==> src/rtl/lcd_init_pkg.sv <==
// Shared constants for the LCD power-on initialisation sequencer:
// phase lengths, enable-strobe timing, state codes and the command table.
package lcd_init_pkg;

  localparam int unsigned CNT_W = 20;
  typedef logic [CNT_W-1:0] cnt_t;

  localparam cnt_t PWR_CYC    = 20'd750000;
  localparam cnt_t INIT1_CYC  = 20'd205000;
  localparam cnt_t INIT2_CYC  = 20'd5000;
  localparam cnt_t NIB_CYC    = 20'd2000;
  localparam cnt_t CMD_HI_CYC = 20'd50;
  localparam cnt_t CLR_LO_CYC = 20'd82000;

  localparam cnt_t E_SETUP = 20'd2;
  localparam cnt_t E_WIDTH = 20'd12;

  typedef logic [2:0] state_t;
  localparam state_t ST_WAIT_PWR = 3'd0;
  localparam state_t ST_INIT_NIB = 3'd1;
  localparam state_t ST_CMD_HI   = 3'd2;
  localparam state_t ST_CMD_LO   = 3'd3;
  localparam state_t ST_DONE     = 3'd4;

  // Function Set, Entry Mode, Display On, Clear -- sent in this order.
  function automatic logic [7:0] cmd_byte(input logic [1:0] idx);
    logic [7:0] b;
    case (idx)
      2'd0:    b = 8'h28;
      2'd1:    b = 8'h06;
      2'd2:    b = 8'h0C;
      default: b = 8'h01;
    endcase
    return b;
  endfunction

endpackage

==> src/rtl/lcd_init_strobe.sv <==
// Enable-strobe timing inside one nibble-write phase, derived from the
// phase counter: setup cycles with E low, then a fixed-width E pulse.
module lcd_init_strobe
  import lcd_init_pkg::*;
(
  input  logic [CNT_W-1:0] cnt,
  input  logic             active,
  output logic             e
);

  always_comb begin
    e = active && (cnt >= E_SETUP) && (cnt < (E_SETUP + E_WIDTH));
  end

endmodule

==> src/rtl/lcd_init.sv <==
// LCD 4-bit interface power-on initialisation sequencer: power-on wait,
// four reset nibbles, four configuration commands, then a sticky done.
module lcd_init
  import lcd_init_pkg::*;
#(
  parameter cnt_t PWR_LEN    = PWR_CYC,
  parameter cnt_t INIT1_LEN  = INIT1_CYC,
  parameter cnt_t INIT2_LEN  = INIT2_CYC,
  parameter cnt_t NIB_LEN    = NIB_CYC,
  parameter cnt_t CMD_HI_LEN = CMD_HI_CYC,
  parameter cnt_t CLR_LO_LEN = CLR_LO_CYC
) (
  input  logic       CLK,
  input  logic       RST_N,
  output logic [3:0] init_D,
  output logic       init_E,
  output logic       init_RS,
  output logic       init_RW,
  output logic       init_done
);

  state_t     state_q, state_d;
  logic [1:0] idx_q, idx_d;
  cnt_t       cnt_q, cnt_d;

  cnt_t       phase_len;
  logic       last_cyc;
  logic [7:0] cmd_w;
  logic       nib_active;
  logic       strobe_e;

  always_comb begin
    cmd_w = cmd_byte(idx_q);
    case (state_q)
      ST_WAIT_PWR: phase_len = PWR_LEN;
      ST_INIT_NIB: phase_len = (idx_q == 2'd0) ? INIT1_LEN :
                               (idx_q == 2'd1) ? INIT2_LEN : NIB_LEN;
      ST_CMD_HI:   phase_len = CMD_HI_LEN;
      ST_CMD_LO:   phase_len = (idx_q == 2'd3) ? CLR_LO_LEN : NIB_LEN;
      default:     phase_len = '0;
    endcase
    last_cyc = (state_q != ST_DONE) && (cnt_q == (phase_len - 20'd1));
  end

  always_comb begin
    state_d = state_q;
    idx_d   = idx_q;
    cnt_d   = (state_q == ST_DONE) ? cnt_q : cnt_q + 20'd1;
    if (last_cyc) begin
      cnt_d = '0;
      case (state_q)
        ST_WAIT_PWR: begin
          state_d = ST_INIT_NIB;
          idx_d   = '0;
        end
        ST_INIT_NIB: begin
          if (idx_q == 2'd3) begin
            state_d = ST_CMD_HI;
            idx_d   = '0;
          end else begin
            idx_d = idx_q + 2'd1;
          end
        end
        ST_CMD_HI: state_d = ST_CMD_LO;
        ST_CMD_LO: begin
          if (idx_q == 2'd3) begin
            state_d = ST_DONE;
          end else begin
            state_d = ST_CMD_HI;
            idx_d   = idx_q + 2'd1;
          end
        end
        default: state_d = ST_DONE;
      endcase
    end
  end

  always_ff @(posedge CLK or negedge RST_N) begin
    if (!RST_N) begin
      state_q <= ST_WAIT_PWR;
      idx_q   <= '0;
      cnt_q   <= '0;
    end else begin
      state_q <= state_d;
      idx_q   <= idx_d;
      cnt_q   <= cnt_d;
    end
  end

  assign nib_active = (state_q == ST_INIT_NIB) || (state_q == ST_CMD_HI) ||
                      (state_q == ST_CMD_LO);

  lcd_init_strobe u_strobe (
    .cnt    (cnt_q),
    .active (nib_active),
    .e      (strobe_e)
  );

  // Outputs decode registered state only, so reset clears them without a clock.
  always_comb begin
    case (state_q)
      ST_INIT_NIB: init_D = (idx_q == 2'd3) ? 4'h2 : 4'h3;
      ST_CMD_HI:   init_D = cmd_w[7:4];
      ST_CMD_LO:   init_D = cmd_w[3:0];
      default:     init_D = '0;
    endcase
    init_E    = strobe_e;
    init_RS   = 1'b0;
    init_RW   = 1'b0;
    init_done = (state_q == ST_DONE);
  end

endmodule

==> config.mk <==
export PLATFORM = asap7
export DESIGN_NAME = lcd_init
export DESIGN_NICKNAME = d
export VERILOG_FILES = /design/src/rtl/lcd_init_pkg.sv /design/src/rtl/lcd_init_strobe.sv /design/src/rtl/lcd_init.sv
export SDC_FILE = /design/constraint.sdc
export NUM_CORES = 1
export LEC_CHECK = 0
export ABC_AREA = 1
export BUFFER_PORTS_ARGS = -buffer_cell BUFx2_ASAP7_75t_R
export CAP_MARGIN = 40
export CORE_MARGIN = 1
export CORE_UTILIZATION = 57
export CORNER = BC
export CTS_CLUSTER_SIZE = 30
export DETAILED_ROUTE_END_ITERATION = 12
export PLACE_DENSITY = 0.88
export SYNTH_ARGS = -nofsm -noshare
export SYNTH_HDL_FRONTEND = slang
export SYNTH_HIERARCHICAL = 1
export SYNTH_MINIMUM_KEEP_SIZE = 0
export SYNTH_SLANG_ARGS = --single-unit
==> constraint.sdc <==
# times in ps, capacitances in fF
create_clock -name CLK -period 210 [get_ports CLK]
set_input_delay 0 -clock CLK [delete_from_list [all_inputs] [get_ports CLK]]
set_output_delay 0 -clock CLK [all_outputs]
set_load 2 [all_outputs]
==> asap7_excerpts/config.mk <==
# Some lines of asap7/config.mk
# The design's config.mk overrides what is set with ?=.
export DONT_USE_CELLS          = *x1p*_ASAP7* *xp*_ASAP7*
export DONT_USE_CELLS          += SDF* ICG*
export PLACE_DENSITY ?= 0.60
export MIN_ROUTING_LAYER       ?= M2
export MIN_CLK_ROUTING_LAYER   ?= M4
export MAX_ROUTING_LAYER       ?= M7
==> asap7_excerpts/tech.lef <==
# Some lines of asap7/lef/asap7_tech_1x_201209.lef
LAYER M1
  TYPE ROUTING ;
  DIRECTION VERTICAL ;
  PITCH 0.036 ;
  WIDTH 0.018 ;
END M1
LAYER M2
  TYPE ROUTING ;
  DIRECTION HORIZONTAL ;
  WIDTH 0.018 ;
  PITCH 0.045 0.036 ;
END M2
LAYER M3
  TYPE ROUTING ;
  DIRECTION VERTICAL ;
  PITCH 0.036 ;
  WIDTH 0.018 ;
END M3
LAYER M4
  TYPE ROUTING ;
  DIRECTION HORIZONTAL ;
  PITCH 0.048 ;
  WIDTH 0.024 ;
END M4
LAYER M5
  TYPE ROUTING ;
  DIRECTION VERTICAL ;
  PITCH 0.048 ;
  WIDTH 0.024 ;
END M5
LAYER M6
  TYPE ROUTING ;
  DIRECTION HORIZONTAL ;
  PITCH 0.064 ;
  WIDTH 0.032 ;
END M6
LAYER M7
  TYPE ROUTING ;
  DIRECTION VERTICAL ;
  PITCH 0.064 ;
  WIDTH 0.032 ;
  TYPE ROUTING ;
  DIRECTION VERTICAL ;
END M7
# Some lines of asap7/lef/asap7sc7p5t_28_R_1x_220121a.lef
SITE asap7sc7p5t
  CLASS CORE ;
  SIZE 0.054 BY 0.270 ;
END asap7sc7p5t
==> asap7_excerpts/setRC.tcl <==
# Some lines of asap7/setRC.tcl
# Resistance in kohm and capacitance in fF, per um of wire. Final timing uses extracted values instead.
set_layer_rc -layer M2 -resistance 4.62311E-02 -capacitance 1.84542E-01
set_layer_rc -layer M3 -resistance 3.63251E-02 -capacitance 1.53955E-01
set_layer_rc -layer M4 -resistance 2.03083E-02 -capacitance 1.89434E-01
set_layer_rc -layer M5 -resistance 1.93005E-02 -capacitance 1.71593E-01
set_layer_rc -layer M6 -resistance 1.18619E-02 -capacitance 1.76146E-01
set_layer_rc -layer M7 -resistance 1.25311E-02 -capacitance 1.47030E-01
set_wire_rc -signal -resistance 3.23151E-02 -capacitance 1.73323E-01
set_wire_rc -clock -resistance 5.13971E-02 -capacitance 1.44549E-01
==> asap7_excerpts/cells.lib <==
/* Parts of the Liberty data used for synthesis and timing (excerpt, values as in the source).
   Cells: for some kinds of gate, the type with the most instances after synthesis. Some cells of
   the worst setup path after layout are included. Delay tables are given for some arcs of that
   path. Units and nominal conditions, the same in each file, are given once. Everything else is
   left out. */
/* asap7/lib/NLDM/asap7sc7p5t_INVBUF_RVT_FF_nldm_220122.lib.gz */
library (asap7sc7p5t_INVBUF_RVT_FF_nldm_211120) {
  delay_model : table_lookup;
  capacitive_load_unit (1,ff);
  leakage_power_unit : "1pW";
  time_unit : "1ps";
  voltage_unit : "1V";
  nom_temperature : 0;
  nom_voltage : 0.77;
  operating_conditions (PVT_0P77V_0C) {
    process : 1;
    temperature : 0;
    voltage : 0.77;
  }
  cell (INVx1_ASAP7_75t_R) {
    area : 0.04374;
    leakage_power () {
      value : 32.6162;
    }
    pin (Y) {
      direction : output;
      function : "!A";
    }
    pin (A) {
      direction : input;
      capacitance : 0.683716;
    }
  }
}
/* asap7/lib/NLDM/asap7sc7p5t_OA_RVT_FF_nldm_211120.lib.gz */
library (asap7sc7p5t_OA_RVT_FF_nldm_211120) {
  lu_table_template (delay_template_7x7_x1) {
    variable_1 : input_net_transition;
    variable_2 : total_output_net_capacitance;
  }
  cell (OAI21x1_ASAP7_75t_R) {
    area : 0.11664;
    pin (Y) {
      direction : output;
      function : "(!A1 * !A2) + (!B)";
      timing () {
        related_pin : "A1";
        timing_sense : negative_unate;
        timing_type : combinational;
        cell_fall (delay_template_7x7_x1) {
          index_1 ("5, 10, 20, 40, 80, 160, 320");
          index_2 ("0.72, 1.44, 2.88, 5.76, 11.52, 23.04, 46.08");
          values ( \
            "5.76011, 7.29546, 10.2493, 16.0363, 27.5401, 50.4655, 96.3125", \
            "6.50992, 8.20331, 11.2231, 17.0461, 28.5725, 51.5101, 97.3531", \
            "7.56468, 9.48916, 12.9308, 18.9553, 30.5535, 53.5439, 99.3023", \
            "8.97011, 11.4134, 15.4485, 22.4005, 34.5899, 57.5673, 103.347", \
            "10.5055, 13.7112, 18.9404, 27.3377, 41.3182, 65.6091, 111.536", \
            "11.6569, 15.9235, 22.8045, 33.9155, 51.1717, 79.2584, 127.177", \
            "11.543, 17.2271, 26.591, 41.3114, 63.7565, 98.2684, 155.139" \
          );
        }
      }
    }
    pin (A1) {
      direction : input;
      capacitance : 1.23921;
    }
    pin (A2) {
      direction : input;
      capacitance : 1.07892;
    }
    pin (B) {
      direction : input;
      capacitance : 1.37889;
    }
  }
}
/* asap7/lib/NLDM/asap7sc7p5t_SIMPLE_RVT_FF_nldm_211120.lib.gz */
library (asap7sc7p5t_SIMPLE_RVT_FF_nldm_250407) {
  cell (NAND2x1_ASAP7_75t_R) {
    area : 0.08748;
    cell_leakage_power : 73.0228;
    leakage_power () {
      value : 73.0228;
    }
    pin (Y) {
      direction : output;
      function : "(!A) + (!B)";
    }
    pin (A) {
      direction : input;
      capacitance : 1.07898;
    }
    pin (B) {
      direction : input;
      capacitance : 1.08055;
    }
  }
  cell (NOR2x1_ASAP7_75t_R) {
    area : 0.08748;
    cell_leakage_power : 45.8729;
    leakage_power () {
      value : 45.8729;
    }
    pin (Y) {
      direction : output;
      function : "(!A * !B)";
    }
    pin (A) {
      direction : input;
      capacitance : 1.08944;
    }
    pin (B) {
      direction : input;
      capacitance : 1.10419;
    }
  }
}
/* asap7/lib/NLDM/asap7sc7p5t_SEQ_RVT_FF_nldm_220123.lib */
library (asap7sc7p5t_SEQ_RVT_FF_nldm_220123) {
  lu_table_template (delay_template_7x7) {
    variable_1 : input_net_transition;
    variable_2 : total_output_net_capacitance;
  }
  cell (DFFASRHQNx1_ASAP7_75t_R) {
    area : 0.37908;
    leakage_power () {
      value : 190.671;
    }
    pin (QN) {
      direction : output;
      function : "IQN";
      timing () {
        related_pin : "CLK";
        timing_sense : non_unate;
        timing_type : rising_edge;
        cell_fall (delay_template_7x7) {
          index_1 ("5, 10, 20, 40, 80, 160, 320");
          index_2 ("0.72, 1.44, 2.88, 5.76, 11.52, 23.04, 46.08");
          values ( \
            "36.5224, 40.4407, 46.7566, 56.3899, 71.9257, 99.6584, 153.253", \
            "38.0546, 41.9779, 48.2945, 57.9249, 73.4601, 101.169, 154.744", \
            "40.8568, 44.7739, 51.0991, 60.73, 76.2625, 103.966, 157.508", \
            "45.0069, 48.9207, 55.2367, 64.8754, 80.4174, 108.155, 161.747", \
            "50.5199, 54.4289, 60.7485, 70.3828, 85.9414, 113.695, 167.257", \
            "57.7569, 61.6462, 67.9493, 77.5765, 93.1119, 120.851, 174.49", \
            "66.8251, 70.6945, 76.9778, 86.5942, 102.135, 129.85, 183.41" \
          );
        }
      }
    }
    pin (CLK) {
      direction : input;
      capacitance : 0.503152;
    }
    pin (D) {
      direction : input;
      capacitance : 0.623429;
    }
    pin (RESETN) {
      direction : input;
      capacitance : 0.802909;
    }
    pin (SETN) {
      direction : input;
      capacitance : 1.16446;
    }
    ff (IQN,IQNN) {
      clear : "!SETN";
      clocked_on : "CLK";
      next_state : "!D";
      preset : "!RESETN";
    }
  }
}
======== Word level (Yosys, flattened, before mapping) ========
Cells that the tools add are included.
word-level totals
  bits in registers ....................... 25
  bits in latches ......................... 0
  memory bits (writable) .................. 0
  bits in read-only memories .............. 0
  word-level logic and storage cells ...... 45
  memories ................................ 0
operators by class
  add/subtract/negate cells ............... 3
  multipliers ............................. 0
  div/mod/pow operators ................... 0
  magnitude comparators ................... 2
  eq/ne operators ......................... 12
  shifts and indexed selects .............. 0
  mux-type cells .......................... 15
  bitwise operators ....................... 0
  reductions and logical operators ........ 10
operators with widths
  operator                 number
  $pmux W20 S4             1
  $mux W20                 2
  $add A20 B1 Y20 const B  1
  $eq A20 B20 Y1           1
  $ge A20 B2 Y1 const B    1
  $lt A20 B4 Y1 const B    1
  $sub A20 B1 Y20 const B  1
  $mux W18                 1
  $pmux W6 S3              1
  $mux W17                 1
  $mux W13                 1
  $pmux W3 S4              1
  $pmux W4 S3              1
  $eq A3 B2 Y1 const B     2
  $mux W3                  2
  $pmux W2 S3              1
  $eq A2 B2 Y1 const B     2
  $mux W2                  2
  $ne A2 B2 Y1 const B     2
  $eq A3 B1 Y1 const B     1
  $eq A3 B3 Y1 const B     1
  $logic_and A1 B1 Y1      3
  $logic_not A3 Y1         1
  $ne A3 B3 Y1 const B     1
  9 further kinds          10

======== Longest topological paths before layout ========
  depth after elaboration ................. 8
  gate-level depth with buffers ........... 14
  mapped depth without buffers ............ 12

======== Hierarchy ========
Netlist, hierarchy kept.
modules (own cells, without submodules)
  module           times used  cells each  area each (um^2)
  lcd_init         1           274         35.706
  lcd_init_strobe  1           21          2.668

======== Worst setup path before layout ========
No wires, ideal clock.
  kind .................................... register -> register
  from .................................... reg idx_q[0]
  to ...................................... reg cnt_q[7]
  library setup time ...................... 14.7 ps
  arrival ................................. 233.1 ps
  setup slack ............................. -37.8 ps
  stages on the path, launching flop included .. 12
  buffers on the path ..................... 1
  cell sequence ........................... DFFASRHQNx1 -> NOR2x2 -> INVx3 -> AO21x1 -> XOR2x2 -> NAND2x1 -> NOR2x2 -> NAND2x2 -> NOR2x2 -> NAND2x2 -> BUFx12f -> AND3x4
on the way
  cells in the longest elaborated chain, start to end .. 8
ends and longest elaborated chain
  what                                                       RTL line        source
  from (decl)                                                lcd_init.sv:23  logic [1:0] idx_q, idx_d;
  from (signal assigned)                                     lcd_init.sv:85  idx_q <= idx_d;
  $eq A2 B1 Y1                                               lcd_init.sv:37  (idx_q == 2'd1) ? INIT2_LEN : NIB_LEN;
  $mux W13                                                   lcd_init.sv:37
  $mux W18                                                   lcd_init.sv:36  ST_INIT_NIB: phase_len = (idx_q == 2'd0) ? INIT1_LEN :
  $pmux W20 S4 (*)                                           lcd_init.sv:34  case (state_q)
  $sub A20 B1 Y20 (*)                                        lcd_init.sv:42  last_cyc = (state_q != ST_DONE) && (cnt_q == (phase_len - 20'd1));
  $eq A20 B20 Y1 (*)                                         lcd_init.sv:42
  $logic_and A1 B1 Y1 (*)                                    lcd_init.sv:42
  $ne A2 B1 Y1 (no line) / $mux W20 (equally long branches)  --
  to (signal assigned)                                       lcd_init.sv:86  cnt_q <= cnt_d;
  to (decl)                                                  lcd_init.sv:24  cnt_t cnt_q, cnt_d;
Mark *: on every way between the ends. The rest lies on a longest branch, timed or not.
A chain may end at the register's enable or synchronous reset.

======== Worst setup path in the final report ========
  from .................................... reg state_q[0]
  to ...................................... reg cnt_q[8]
on the way
  cells in the longest elaborated chain, start to end .. 6
ends and longest elaborated chain
  what                                                       RTL line        source
  from (decl)                                                lcd_init.sv:22  state_t state_q, state_d;
  from (signal assigned)                                     lcd_init.sv:84  state_q <= state_d;
  $eq A3 B2 Y1, or another cell as far along                 lcd_init.sv:34
  $pmux W20 S4                                               lcd_init.sv:34
  $sub A20 B1 Y20                                            lcd_init.sv:42
  $eq A20 B20 Y1                                             lcd_init.sv:42
  $logic_and A1 B1 Y1                                        lcd_init.sv:42
  $ne A2 B1 Y1 (no line) / $mux W20 (equally long branches)  --
Parallel ways exist; a longest one is shown, timed or not.

======== The excerpt's cells in the synthesized netlist ========
instances and area
  cell type         number  area (um^2)
  INVx1             45      1.968
  NAND2x1           42      3.674
  NOR2x1            32      2.799
  DFFASRHQNx1       25      9.477
  OAI21x1           22      2.566
  other types (27)  129     17.890
  all cells         295     38.375

======== Slew, load and delay along the final worst setup path ========
Loads are pin plus wire capacitance. Wire resistance can move a delay away from a plain table lookup.
start of the path
  kind .................................... register -> register
  clock arrival at the launching flip-flop .. 38.7 ps
arcs
  cell type    arc        edge in and out  wire delay to the input (ps)  slew at the input (ps)  output load (fF)  cell delay (ps)  arrival at the output (ps)
  DFFASRHQNx1  CLK -> QN  rise -> fall     0.0                           33.4                    1.50              47.8             86.4
  BUFx6f       A -> Y     fall -> fall     0.2                           19.5                    14.04             20.4             107.0
  BUFx6f       A -> Y     fall -> fall     2.7                           18.8                    2.19              15.6             125.4
  NOR2x2       A -> Y     fall -> rise     0.2                           5.6                     7.60              14.7             140.3
  NAND2x1      B -> Y     rise -> fall     0.7                           27.6                    2.49              13.8             154.7
  INVx1        A -> Y     fall -> rise     0.4                           18.9                    1.35              10.8             166.0
  OAI21x1      A1 -> Y    rise -> fall     0.1                           13.1                    1.51              8.7              174.8
  NAND2x1      A -> Y     fall -> rise     0.2                           16.7                    3.13              18.1             193.1
  NOR2x1       B -> Y     rise -> fall     0.5                           25.3                    1.30              11.6             205.2
  NAND2x1      B -> Y     fall -> rise     0.1                           13.2                    1.46              10.9             216.2
  NOR2x1       B -> Y     rise -> fall     0.2                           14.1                    2.55              12.8             229.2
  NAND2x2      B -> Y     fall -> rise     0.4                           18.2                    4.04              14.0             243.6
  BUFx6f       A -> Y     rise -> rise     0.4                           18.1                    9.05              17.2             261.2
  AND3x4       B -> Y     rise -> rise     2.5                           15.6                    0.65              20.3             283.9
at the end point
  arrival ................................. 284.0 ps
  required time ........................... 235.9 ps
  setup slack ............................. -48.0 ps

==> metrics.yaml <==
end_kind: "register"
critPathArrivalTime_ps: 284
diodes: 0
initialDrtViolationCount: 65
top_layer_used: "M5"
drive_gt1_share_pct: 43.5
finalWirelength_microns: 829
ys_warn_count: 33
die_h_microns: 10.2
num_rows: 30
synth_area_sq_um: 38.3
clock_path_buffers: 2
violations: "negative setup slack"
numCtsBuffers: 3
layout_worst_path_cycle_share_pct: 123
finalHoldViolCount: 0
finalPower_uw: 196
outcome: "finished with violations"
worstSkewPairLatency_ps: 39
dp_hpwl_microns: 671
fin_ws_ps: -48.0
dieArea_sq_um: 104
grt_pass1_wl_microns: 1330
core_sq_um: 66.0
grt_max_degree: 26
setup_viol: 24
wl_per_cell_microns: 1.73
grt_usage_pct: 10.4
grt_pass1_vias: 2807
leakagePower_uw: 0.0381
critPathKind: "register to register"
root_buffer: "BUFx2"
first_pass_iters: 3
timing.fmax_mhz: 3880
fin_crit_ps: 258
relSlewSlack_pct: 72.8
skew_ps: 4.21
r2r_setup_slack_ps: -48
ir_drop_mv: 2.25
gp_routability_congestion: 0.570
num_vias: 2907
maxCapViolCount: 0
cts.sinks: 25
cp.required_ps: 236
avgViaCountPerCell: 6.08
htree_levels: 1
hold_class: "primary input to asynchronous set/reset pin"
syn-mean-instance-area_sq_um: 0.130
drc: 0
wl_m3_microns: 463
numPortBuffers: 7
initial_core_util_pct: 58.0
chipWidth_microns: 10.2
syn_to_final_growth_pct: 32.0
syn_inst: 294
crit_fanout: 8
gr-total-overflow: 0
ios: 10
wl_m4_microns: 80
powerDensity_mw_per_mm2: 3870
cts_tree: "done"
drv_slew: 0
clk_pin_slew_ps: 33
fin_nets: 421
wirelength_m2_microns: 269
rsz0062_at_grt: "yes"
worstMarginPinSlew_ps: 87.0
finalCoreUtilization_pct: 76.6
ant_nets: 0
crit_path_start_kind: "register"
[layer usage]
layer / global-route usage, % / vias to the layer above
M7: 0 / -
M1: - / 1136
M5: 2.00 / 0
M4: 1.48 / 19
M3: 23.6 / 183
M6: 0 / 0
M2: 22.7 / 1569
[critical path, cell delays in order (launching register included)]
cell and delay, ps:
DFFASRHQNx1 48, BUFx6f 20, BUFx6f 16, NOR2x2 15
NAND2x1 14, INVx1 11, OAI21x1 9, NAND2x1 18
NOR2x1 12, NAND2x1 11, NOR2x1 13, NAND2x2 14
BUFx6f 17, AND3x4 20
[timing repair]
item,CTS,global route
resized for setup,8,7
pin swaps,14,19
hold endpoints to repair,25,0
endpoints found under the setup margin,24,26
setup buffers,5,10
hold buffers,3,0
[sequential cells by signal, indices dropped and copies added (netlist names)]
register and flops:
cnt_q 20, state_q 3, idx_q 2
[where the power goes]
group / internal, uW / total, uW / leakage, uW / switching [uW]
clock network: 25.7 / 82.5 / 0.000174 / 56.8
registers: 103 / 103 / 0.00259 / 0
logic: 1.27 / 10.3 / 0.0353 / 8.95
total: 130 / 196 / 0.0381 / 65.8
[final timing paths]
path	start	end	cells past startpoint
setup / recovery	state_q[0]$_DFFE_PN0P_	cnt_q[8]$_DFFE_PN0P_	13
hold / removal	RST_N	cnt_q[2]$_DFFE_PN0P_	4
setup reg to reg	state_q[0]$_DFFE_PN0P_	cnt_q[8]$_DFFE_PN0P_	13
hold reg to reg	cnt_q[14]$_DFFE_PN0P_	cnt_q[14]$_DFFE_PN0P_	1
max in group asynchronous	RST_N	cnt_q[15]$_DFFE_PN0P_	4
min in group CLK	cnt_q[14]$_DFFE_PN0P_	cnt_q[14]$_DFFE_PN0P_	1
[stage by stage]
step	TNS (ps)	cells	setup slack (ps)	hold slack [ps]	instance area, sq um
5_1_grt	-1118	478	-53.7	2.30	50.6
3_5_place_dp	-765	457	-39.3	14.9	48.3
4_1_cts	-868	468	-43.5	3.85	49.4
3_3_place_gp	-655	457	-34.4	15.2	48.3
6_report	-968	478	-48.0	2.45	50.6
2_1_floorplan	-593	319	-37.6	-16.9	39.7
[layout make-up]
type	count	area, sq um
Clock buffer	4	0.292
Fill cell	254	15.5
Inverter	48	2.39
Multi-Input combinational cell	208	25.5
Sequential cell	25	9.48
Tap cell	60	1.75
Tie cell	27	1.18
Timing Repair Buffer	106	10.0
[cells in the final DEF, fill, tap and decap left out, types with 2 or more instances in the layout]
master / n
BUFx3: 82
INVx1: 40
NAND2x1: 39
NOR2x1: 30
DFFASRHQNx1: 25
TIEHIx1: 25
OAI21x1: 22
NOR2x2: 20
AOI21x1: 19
NAND2x2: 15
NAND3x1: 14
BUFx6f: 14
BUFx2: 12
XOR2x2: 8
AND3x4: 8
AND2x2: 6
AOI211x1: 6
INVx2: 4
NOR3x1: 4
INVx3: 3
AND3x1: 3
AO21x1: 3
AND2x4: 2
OR2x2: 2
TIELOx1: 2
BUFx4f: 2
No activity file was read; power rests on OpenSTA's default activity.
